--- src/rtl/seq_detector_1001.sv ---
// Moore-style detector for the serial pattern 1001 (first bit 1), with selectable
// overlapping detection, a registered match pulse and a saturating match counter.
module seq_detector_1001 #(
    parameter int unsigned CNT_W = 8
) (
    input  logic             clk,
    input  logic             reset,
    input  logic             en,
    input  logic             sin,
    input  logic             overlap,
    input  logic             clr_cnt,
    output logic             match,
    output logic [2:0]       state,
    output logic [CNT_W-1:0] count,
    output logic             sat
);

    typedef enum logic [2:0] {
        S0    = 3'd0,
        S1    = 3'd1,
        S10   = 3'd2,
        S100  = 3'd3,
        S1001 = 3'd4
    } state_t;

    localparam logic [CNT_W-1:0] CNT_MAX = '1;

    state_t           state_q, state_d;
    logic             match_q, match_d;
    logic [CNT_W-1:0] count_q, count_d;
    logic             sat_q, sat_d;

    always_comb begin
        state_d = state_q;
        case (state_q)
            S0:      if (en) state_d = sin ? S1 : S0;
            S1:      if (en) state_d = sin ? S1 : S10;
            S10:     if (en) state_d = sin ? S1 : S100;
            S100:    if (en) state_d = sin ? S1001 : S0;
            // Overlapping mode reuses the trailing "10" as a new prefix.
            S1001:   if (en) state_d = sin ? S1 : (overlap ? S10 : S0);
            default: state_d = S0;
        endcase
    end

    always_comb begin
        match_d = en && (state_d == S1001);
    end

    always_comb begin
        count_d = count_q;
        if (clr_cnt) begin
            count_d = match_d ? CNT_W'(1) : '0;
        end else if (match_d && (count_q != CNT_MAX)) begin
            count_d = count_q + CNT_W'(1);
        end
        sat_d = (count_d == CNT_MAX);
    end

    always_ff @(posedge clk or posedge reset) begin
        if (reset) begin
            state_q <= S0;
            match_q <= 1'b0;
            count_q <= '0;
            sat_q   <= 1'b0;
        end else begin
            state_q <= state_d;
            match_q <= match_d;
            count_q <= count_d;
            sat_q   <= sat_d;
        end
    end

    assign match = match_q;
    assign state = state_q;
    assign count = count_q;
    assign sat   = sat_q;

endmodule

--- config.mk ---
export PLATFORM = ihp-sg13g2
export DESIGN_NAME = seq_detector_1001
export DESIGN_NICKNAME = d
export VERILOG_FILES = /design/src/rtl/seq_detector_1001.sv
export SDC_FILE = /design/constraint.sdc
export NUM_CORES = 1
export LEC_CHECK = 0
export CORE_AREA = 18 18 81 84
export DETAILED_ROUTE_END_ITERATION = 10
export DIE_AREA = 0 0 99 102
export DONT_BUFFER_PORTS = 1
export GPL_TIMING_DRIVEN = 0
export PLACE_DENSITY = 0.52
export SLEW_MARGIN = 20
export SYNTH_ARGS = -nofsm -noshare
export SYNTH_HDL_FRONTEND = slang
export SYNTH_SLANG_ARGS = --single-unit
--- constraint.sdc ---
create_clock -name clk -period 2.87 [get_ports clk]
set_input_delay 0.4305 -clock clk [delete_from_list [all_inputs] [get_ports clk]]
set_output_delay 0.4305 -clock clk [all_outputs]
set_load 0.02 [all_outputs]
==> impl_metrics.ini, run 1 <==
[cts]
cts_made_buffers = 3
clkTransAtPathRegs_ns = 0.08
post_cts_resized = 0
cts_max_path_buffers = 2
cts_setup_buffers = 0
cts_tree = done
root_buffer = buf_2
htree_levels = 1
cts_hold_buf = 0
cts_sinks = 13
insertion_delay_ns = 0.17

[yosys]
synth_top_cell_area_share_pct = 50.0
ys_ff_latch = 13
syn-instance-count = 79
ys_top_cells_by_count = 13 x dfrbpq_1, 10 x nor2_1, 9 x nor2b_1
synth_seq_area_share_pct = 50.0
yosys.area.top_type = dfrbpq_1
synth_area_leaders = dfrbpq_1 50%, nor2b_1 6.4%, nor2_1 5.7%
ys.flop_type = dfrbpq_1
syn_area_mm2 = 0.00127
yosys_warnings = 1
synth_nets = 85
syn_avg_cell_area_um2 = 16.1
synthDistinctLibCells = 21
yosysMostFrequentCell = dfrbpq_1

[floorplan]
tap_cells = 0
die_y_um = 102
core-area_mm2 = 0.00401
row_count = 17
die_area_mm2 = 0.0101
start_util_pct = 31.8
ios = 19
die_x_um = 99

[critical_path]
path_class = flip-flop to flip-flop
critPathCaptureType = flip-flop
cp_max_fo = 8
cp-start-kind = flip-flop
required_ns = 2.90
arrival_ns = 1.33

[global_route]
grt_pass1_wl_um = 3840
grtUsageTotal_pct = 3.51
overflow = 0
antenna_found_initial = 0
grt_max_degree = 10
grt_pass1_vias = 584

[place]
place_inst = 82
hpwl_um = 1860
io_buffers = 0
place_congestion = 0.461
placed_cell_area_mm2 = 0.00130

[power]
internal_power_uw = 311
seqPwrFrac_pct = 74.1
leakagePower_nw = 171
p_sw_uw = 94.1
power.density_mw_per_mm2 = 305
sw_frac_of_total_pct = 23.2
ir_drop_uv = 892
pwr-share-clk_pct = 14.7
combPwrFrac_pct = 11.3

[drt]
routed_wl_um = 2330
top_layer = Metal4
first_pass_iters = 4
vias = 609
drt_iter0_drc = 36
vias_per_cell = 7.08
avgRoutedWirePerCell_um = 27.0
ant_nets = 0
route.layer.metal2.wl_um = 1280
drc = 0
route.metal3.wl_um = 993
route.metal4.wl_um = 49

[finish]
finalInstanceArea_mm2 = 0.00133
fin_cells = 86
drive_above_1_share_pct = 4.65
finish.utilization_pct = 33.1
fillCellCount = 263
area_delta_synth_final_pct = 4.27
nNetsFinal = 93
diodes = 0

[sta]
worst_pin_slew_ns = 0.239
rsz0062_at_grt = false
skew_ns = 0.00318
fin_crit_sh_pct = 45.5
slew_headroom_pct = 90.5
hold_viol_final = 0
min_period_ns = 1.31
setup_tns_ns = 0
fmax_mhz = 766
drv_fanout = 0
slew_violations = 0
setup_viol = 0

[job]
cap_violations = 0

[min_path]
min_path_type = input pin to flip-flop

[status]
run_status = complete, no violations
==> critical path, cell delays in order (launching register included) <==
cell,delay [ns]
dfrbpq_1,0.33
nand3b_1,0.28
nor3_1,0.19
mux2_1,0.21
nor4_1,0.15
==> layout by cell type, fill, tap and decap left out <==
master / instances
a21o_1: 1
a21oi_1: 4
a22oi_1: 1
and3_1: 1
and4_1: 2
buf_1: 4
buf_2: 3
dfrbpq_1: 13
inv_1: 8
mux2_1: 3
nand2_1: 2
nand2b_1: 1
nand3_1: 4
nand3b_1: 1
nand4_1: 5
nor2_1: 10
nor2b_1: 9
nor3_1: 3
nor4_1: 2
nor4_2: 1
o21ai_1: 6
xnor2_1: 2
==> final cells by class <==
cell class	count	area [um^2]	share of cell area [%]
timing repair buffer	3	21.8	1.64
inverter	7	38.1	2.87
sequential	13	637	48.0
multi-input combinational	58	591	44.5
clock buffer	3	27.2	2.05
clock inverter	1	5.44	0.410
buffer	1	7.26	0.546
==> power groups by stage <==
| stage | registers [mW] | logic [mW] | clock network, mW |
|---|---|---|---|
| floorplan | 0.298 | 0.0384 | 0 |
| global placement | 0.306 | 0.0432 | 0 |
| detailed placement | 0.305 | 0.0467 | 0 |
| CTS | 0.300 | 0.0457 | 0.0638 |
| global route | 0.302 | 0.0525 | 0.0732 |
| finish | 0.300 | 0.0456 | 0.0595 |
==> per-stage QoR <==
step,hold slack [ns],power (mW),setup WS (ns)
CTS,0.344,0.409,1.58
finish,0.360,0.405,1.56
global placement,0.380,0.349,1.59
floorplan,0.338,0.336,1.67
detailed placement,0.376,0.352,1.56
global route,0.341,0.428,1.42
==> state kept, by name (all words and copies together) (netlist names) <==
register,cells
match,1
sat,1
state,3
count,8
==> layer usage <==
| metal | track usage (%) | vias up |
|---|---|---|
| Metal1 | - | 304 |
| Metal2 | 9.64 | 287 |
| Metal3 | 4.91 | 18 |
| Metal4 | 0 | 0 |
| Metal5 | 0 | - |
==> cell families after synthesis <==
logic type	synth area share (%)
XOR/XNOR	2.28
multiplexers	4.27
flip-flops	50.0
buffers and inverters	3.56
AO/OA/AOI/OAI	8.97
AND/OR/NAND/NOR	30.9
==> final timing paths <==
kind | depth (start not counted) | slack (ns) | start | to
worst max-delay path | 4 | 1.56 | state[0] | sat
worst min-delay path | 2 | 0.36 | overlap | state[1]
worst max register to register | 4 | 1.56 | state[0] | sat
worst min register to register | 2 | 0.39 | count[7] | count[7]
max in group asynchronous | 2 | 2.18 | reset | count[2]
min in group asynchronous | 2 | 0.59 | reset | count[4]
Power figures use the tool's default switching activity.
==> run 2: changes to the inputs <==
- ABC_AREA: not set -> 1
- PLACE_DENSITY: 0.52 -> 0.55
- clock period: 2.87 -> 1.15 ns (I/O delays scaled with it)
==> run 2 against run 1 <==
  * The flow now finishes with violations (negative setup slack)
  * Count of clock-buffer cells in the layout did not move
  * Die area is the same
  * Final cell count is 27% higher
  * Maximum frequency is 12% higher
  * Combinational power increased to 2.5 times the previous value
  * Global-route usage increased by 0.17 points
  * Critical path depth increased by 6
  * Highest routed layer unchanged
==> impl_metrics.ini, run 2 <==
[power]
ir_drop_uv = 5610
power.density_mw_per_mm2 = 711
leakagePower_nw = 165
p_total_uw = 993

[drt]
routed_wl_um = 2550
drt_iter0_drc = 59
ant_nets = 0
route.metal4.wl_um = 108
route.layer.metal2.wl_um = 1260
vias = 640
drc = 0
route.metal3.wl_um = 1180
top_layer = Metal4
avgRoutedWirePerCell_um = 23.4
first_pass_iters = 4
vias_per_cell = 5.87

[finish]
nNetsFinal = 116
finalInstanceArea_mm2 = 0.00140
drive_above_1_share_pct = 14.7
mostFrequentLayoutCells = 22 x nand2_1, 19 x inv_1, 11 x nand3_1
multi_input_area_um2 = 544
finish.utilization_pct = 34.8
fillCellCount = 275
layout_commonest_cell = nand2_1
diodes = 0
area_delta_synth_final_pct = 8.91
regArea_um2 = 650
largest_register_ffs = 8

[yosys]
ys_top_cells_by_count = 23 x nand2_1, 18 x inv_1, 13 x dfrbpq_1
syn-instance-count = 96
syn_avg_cell_area_um2 = 13.4
synth_nets = 102
synth_top_cell_area_share_pct = 49.6
synth_seq_area_share_pct = 49.6
synth_area_leaders = dfrbpq_1 50%, nand2_1 13%, nand3_1 7.8%
yosys.area.top_type = dfrbpq_1
yosys_warnings = 1
ys.flop_type = dfrbpq_1
ys_ff_latch = 13
yosysMostFrequentCell = nand2_1
syn_area_mm2 = 0.00128
synthDistinctLibCells = 17

[sta]
skew_ns = 0.00386
slew_headroom_pct = 90.4
min_period_ns = 1.17
worst_hold_slack_ns = 0.0396
fmax_mhz = 855
worst_pin_slew_ns = 0.240
fin_ws_ns = -0.0199
drv_fanout = 0
fin_crit_sh_pct = 102
setup_viol = 1
slew_violations = 0
hold_viol_final = 0
rsz0062_at_grt = true

[cts]
cts_sinks = 13
htree_levels = 1
cts_tree = done
insertion_delay_ns = 0.17
root_buffer = buf_2
clkTransAtPathRegs_ns = 0.08
cts_max_path_buffers = 2
cts_made_buffers = 3

[critical_path]
required_ns = 1.23
cp_top_family = simple AND/OR/NAND/NOR gates
cp-start-kind = flip-flop
cp_slowest_cell = dfrbpq_2
cp.depth = 10
cp_max_fo = 6
arrival_ns = 1.25
path_class = flip-flop to flip-flop
critical_path_buf_inv_count = 3
worst-r2r-cell-count = 10
cp_slowest_stage_delay_ns = 0.26
critPathCaptureType = flip-flop
crit_chain = nand3_1, nor2_2, buf_1, buf_1, buf_1, nand3_1, nand3_1, nor2_1, nand2_1, nor2b_2

[global_route]
grt_pass1_wl_um = 3950
overflow = 0
antenna_found_initial = 0
grtUsageTotal_pct = 3.68
grt_max_degree = 9
grt_pass1_vias = 599

[floorplan]
die_y_um = 102
core-area_mm2 = 0.00401
die_x_um = 99
row_count = 17
start_util_pct = 32.0
ios = 19
tap_cells = 0
die_area_mm2 = 0.0101

[place]
place_ws_ns = -0.0562
io_buffers = 0
place_congestion = 0.475
placed_cell_area_mm2 = 0.00130
hpwl_um = 1890

[min_path]
holdPathStages = 1
min_path_type = input pin to flip-flop

[job]
cap_violations = 0

[status]
run_status = finished, violations left
violations = negative setup slack
==> run 2: changes by cell type after synthesis, sizes merged, moves of 2 or more <==
cell	delta
and4	-2
inv	+12
mux2	-3
nand2	+22
nand3	+7
nand4	-2
nor2b	-7
nor4	-3
o21ai	-3
xnor2	-2
==> run 2: cells by family (layout without fill, tap and decap cells) <==
logic type             count (synthesis)  in the layout  synth area share, %
and+or+nand+nor                       57             57                 37.2
AOI/OAI and AO/OA                      7              7                 4.95
DFF                                   13             13                 49.6
buffers and inverters                 19             32                 8.20
==> run 2: cell type report <==
type / count / area share [%]
Multi-Input combinational cell: 64 / 39.0
Timing Repair Buffer: 9 / 4.68
Clock buffer: 3 / 1.95
Sequential cell: 13 / 46.5
Clock inverter: 1 / 0.390
Inverter: 19 / 7.53
==> run 2: routing by layer <==
layer   global-route usage (%)  vias to the layer above
Metal4                   0.376                        0
Metal3                    6.06                       20
Metal5                       0                        -
Metal1                       -                      336
Metal2                    8.56                      284
==> run 2: path summary, 6_finish.rpt <==
path | start | endpoint | slack, ns
worst min-delay path | clr_cnt | count[7] | 0.04
max in group asynchronous | reset | count[0] | 0.72
worst min register to register | count[6] | count[6] | 0.36
min in group asynchronous | reset | state[0] | 0.32
worst max register to register | state[1] | sat | -0.02
worst max-delay path | state[1] | sat | -0.02
==> run 2: repair_timing <==
| action | 4_1_cts | 5_1_grt |
|---|---|---|
| hold buffers | 0 | 0 |
| pin swaps | 1 | 6 |
| setup endpoints to repair | 3 | 4 |
| setup buffers | 2 | 5 |
| gates resized for setup | 7 | 1 |
==> run 2: metrics by stage <==
step	cells	TNS, ns
CTS	104	-0.00546
global route	109	-0.467
floorplan	96	0
detailed placement	98	-0.0562
finish	109	-0.0199
global placement	96	-0.0388
==> run 2: where the power goes <==
| part | switching [mW] | internal, mW | total, mW |
|---|---|---|---|
| clock | 0.0956 | 0.0553 | 0.151 |
| sequential | 0.0602 | 0.666 | 0.726 |
| combinational | 0.0713 | 0.0452 | 0.116 |
==> run 3: changes to the inputs <==
- SKIP_CTS_REPAIR_TIMING: not set -> 1
==> run 3 against run 2 <==
  * The flow still finishes with violations (negative setup slack)
  * Total power grew 0.17%
  * Global-route usage down 0.063 points
  * Via count shrank 1.7%
  * Clock power hardly changed
  * First-iteration DRC count rose by 24%
  * Count of clock-buffer cells in the layout did not move
  * Utilization is 0.14 points higher
  * Flip-flop and latch count unchanged
  * Register-to-register slack got worse by 0.02 ns
  * Hold slack lost 0.0032 ns
  * Largest cell class unchanged
  * Largest power group unchanged
==> impl_metrics.ini, run 3 (synthesis results as in run 2) <==
[min_path]
min_path_type = input pin to flip-flop

[power]
leakagePower_nw = 163
power.density_mw_per_mm2 = 709
ir_drop_uv = 5610

[sta]
fin_crit_sh_pct = 104
fin_ws_ns = -0.0447
fmax_mhz = 837
hold_viol_final = 0
worst_pin_slew_ns = 0.248
drv_fanout = 0
slew_headroom_pct = 90.1
skew_ns = 0.00455
min_period_ns = 1.19
slew_violations = 0
setup_viol = 1
rsz0062_at_grt = true

[critical_path]
crit_chain = nand3_1, nor2_2, buf_2, buf_1, nand3_1, nand3_1, nand2_2, nor2_2, nand2_1, nor2b_2
cp-start-kind = flip-flop
path_class = flip-flop to flip-flop
critical_path_buf_inv_count = 2
arrival_ns = 1.26
cp_slowest_stage_delay_ns = 0.26
cp_max_fo = 5
cp_top_family = simple AND/OR/NAND/NOR gates
crit_path_frequent_cell = nand3_1
critPathCaptureType = flip-flop
required_ns = 1.22
cp_slowest_cell = dfrbpq_2

[floorplan]
die_area_mm2 = 0.0101
ios = 19
tap_cells = 0
core-area_mm2 = 0.00401
start_util_pct = 32.0
die_x_um = 99
die_y_um = 102
row_count = 17

[global_route]
grt_max_degree = 9
antenna_found_initial = 0
overflow = 0
grt_pass1_wl_um = 3900
grt_pass1_vias = 599
grtUsageTotal_pct = 3.62

[cts]
htree_levels = 1
insertion_delay_ns = 0.18
clkTransAtPathRegs_ns = 0.08
root_buffer = buf_2
cts_max_path_buffers = 2
cts_made_buffers = 3
cts_sinks = 13
cts_tree = done

[place]
io_buffers = 0
place_congestion = 0.475
place_inst = 98
hpwl_um = 1890
place_ws_ns = -0.0562

[drt]
route.metal4.wl_um = 109
vias_per_cell = 5.88
avgRoutedWirePerCell_um = 24.0
route.layer.metal2.wl_um = 1290
vias = 629
routed_wl_um = 2560
route.metal3.wl_um = 1160
drt_iter0_drc = 73
first_pass_iters = 4
drc = 0
ant_nets = 0

[finish]
layout_commonest_cell = nand2_1
largest_register_ffs = 8
mostFrequentLayoutCells = 20 x nand2_1, 19 x inv_1, 11 x nand3_1
area_delta_synth_final_pct = 9.34
diodes = 0
fillCellCount = 281
drive_above_1_share_pct = 21.5
fin_cells = 107
nNetsFinal = 114

[status]
run_status = finished, violations left
violations = negative setup slack

[job]
cap_violations = 0
-- run 3: cell count changes in the layout (fill, tap and decap cells not counted), sizes merged --
cell	change
buf	-2
-- run 3: area by class of cell --
| class | instances | area [um^2] | area share [%] |
|---|---|---|---|
| flip-flops and latches | 13 | 653 | 46.6 |
| clock buffers | 3 | 27.2 | 1.94 |
| repair buffers | 7 | 52.6 | 3.75 |
| multi-input cells | 64 | 559 | 39.8 |
| clock inverters | 1 | 5.44 | 0.388 |
| inverters | 19 | 105 | 7.50 |
-- run 3: worst paths after layout --
| kind | start | endpoint | slack (ns) | cells after the start |
|---|---|---|---|---|
| worst max-delay path | state[1] | sat | -0.04 | 10 |
| worst min-delay path | clr_cnt | count[7] | 0.04 | 1 |
| worst max register to register | state[1] | sat | -0.04 | 10 |
| worst min register to register | count[6] | count[6] | 0.37 | 2 |
| max in group asynchronous | reset | count[0] | 0.72 | 2 |
| min in group asynchronous | reset | state[0] | 0.32 | 2 |
-- run 3: worst reg2reg max path, delay by kind of cell, from the launching register on --
| kind | cells | stage delay (ns) |
|---|---|---|
| buf+inv | 2 | 0.19 |
| flops | 1 | 0.26 |
| simple gates | 8 | 0.65 |
-- run 3: stage by stage --
step,power [mW],setup TNS (ns),utilization (%),hold slack [ns],cell area [um^2]
finish,0.995,-0.0447,35.0,0.0364,1400
global route,1.04,-0.436,35.0,0.0160,1400
CTS,0.983,-0.123,33.2,0.0355,1330
detailed placement,0.839,-0.0562,32.4,0.234,1300
global placement,0.829,-0.0388,32.0,0.230,1280
floorplan,0.804,0,-,0.225,1280
-- run 3: layer usage --
| layer | up-vias | part of all wire [%] | track usage [%] |
|---|---|---|---|
| Metal1 | 332 | - | - |
| Metal4 | 0 | 4.3 | 0.329 |
| Metal3 | 22 | 45 | 6.02 |
| Metal2 | 275 | 50 | 8.37 |
| Metal5 | - | 0 | 0 |
-- run 3: report_power, final --
group          switching (mW)  internal [mW]
clock                  0.0988         0.0553
combinational          0.0718         0.0449
sequential             0.0589          0.665
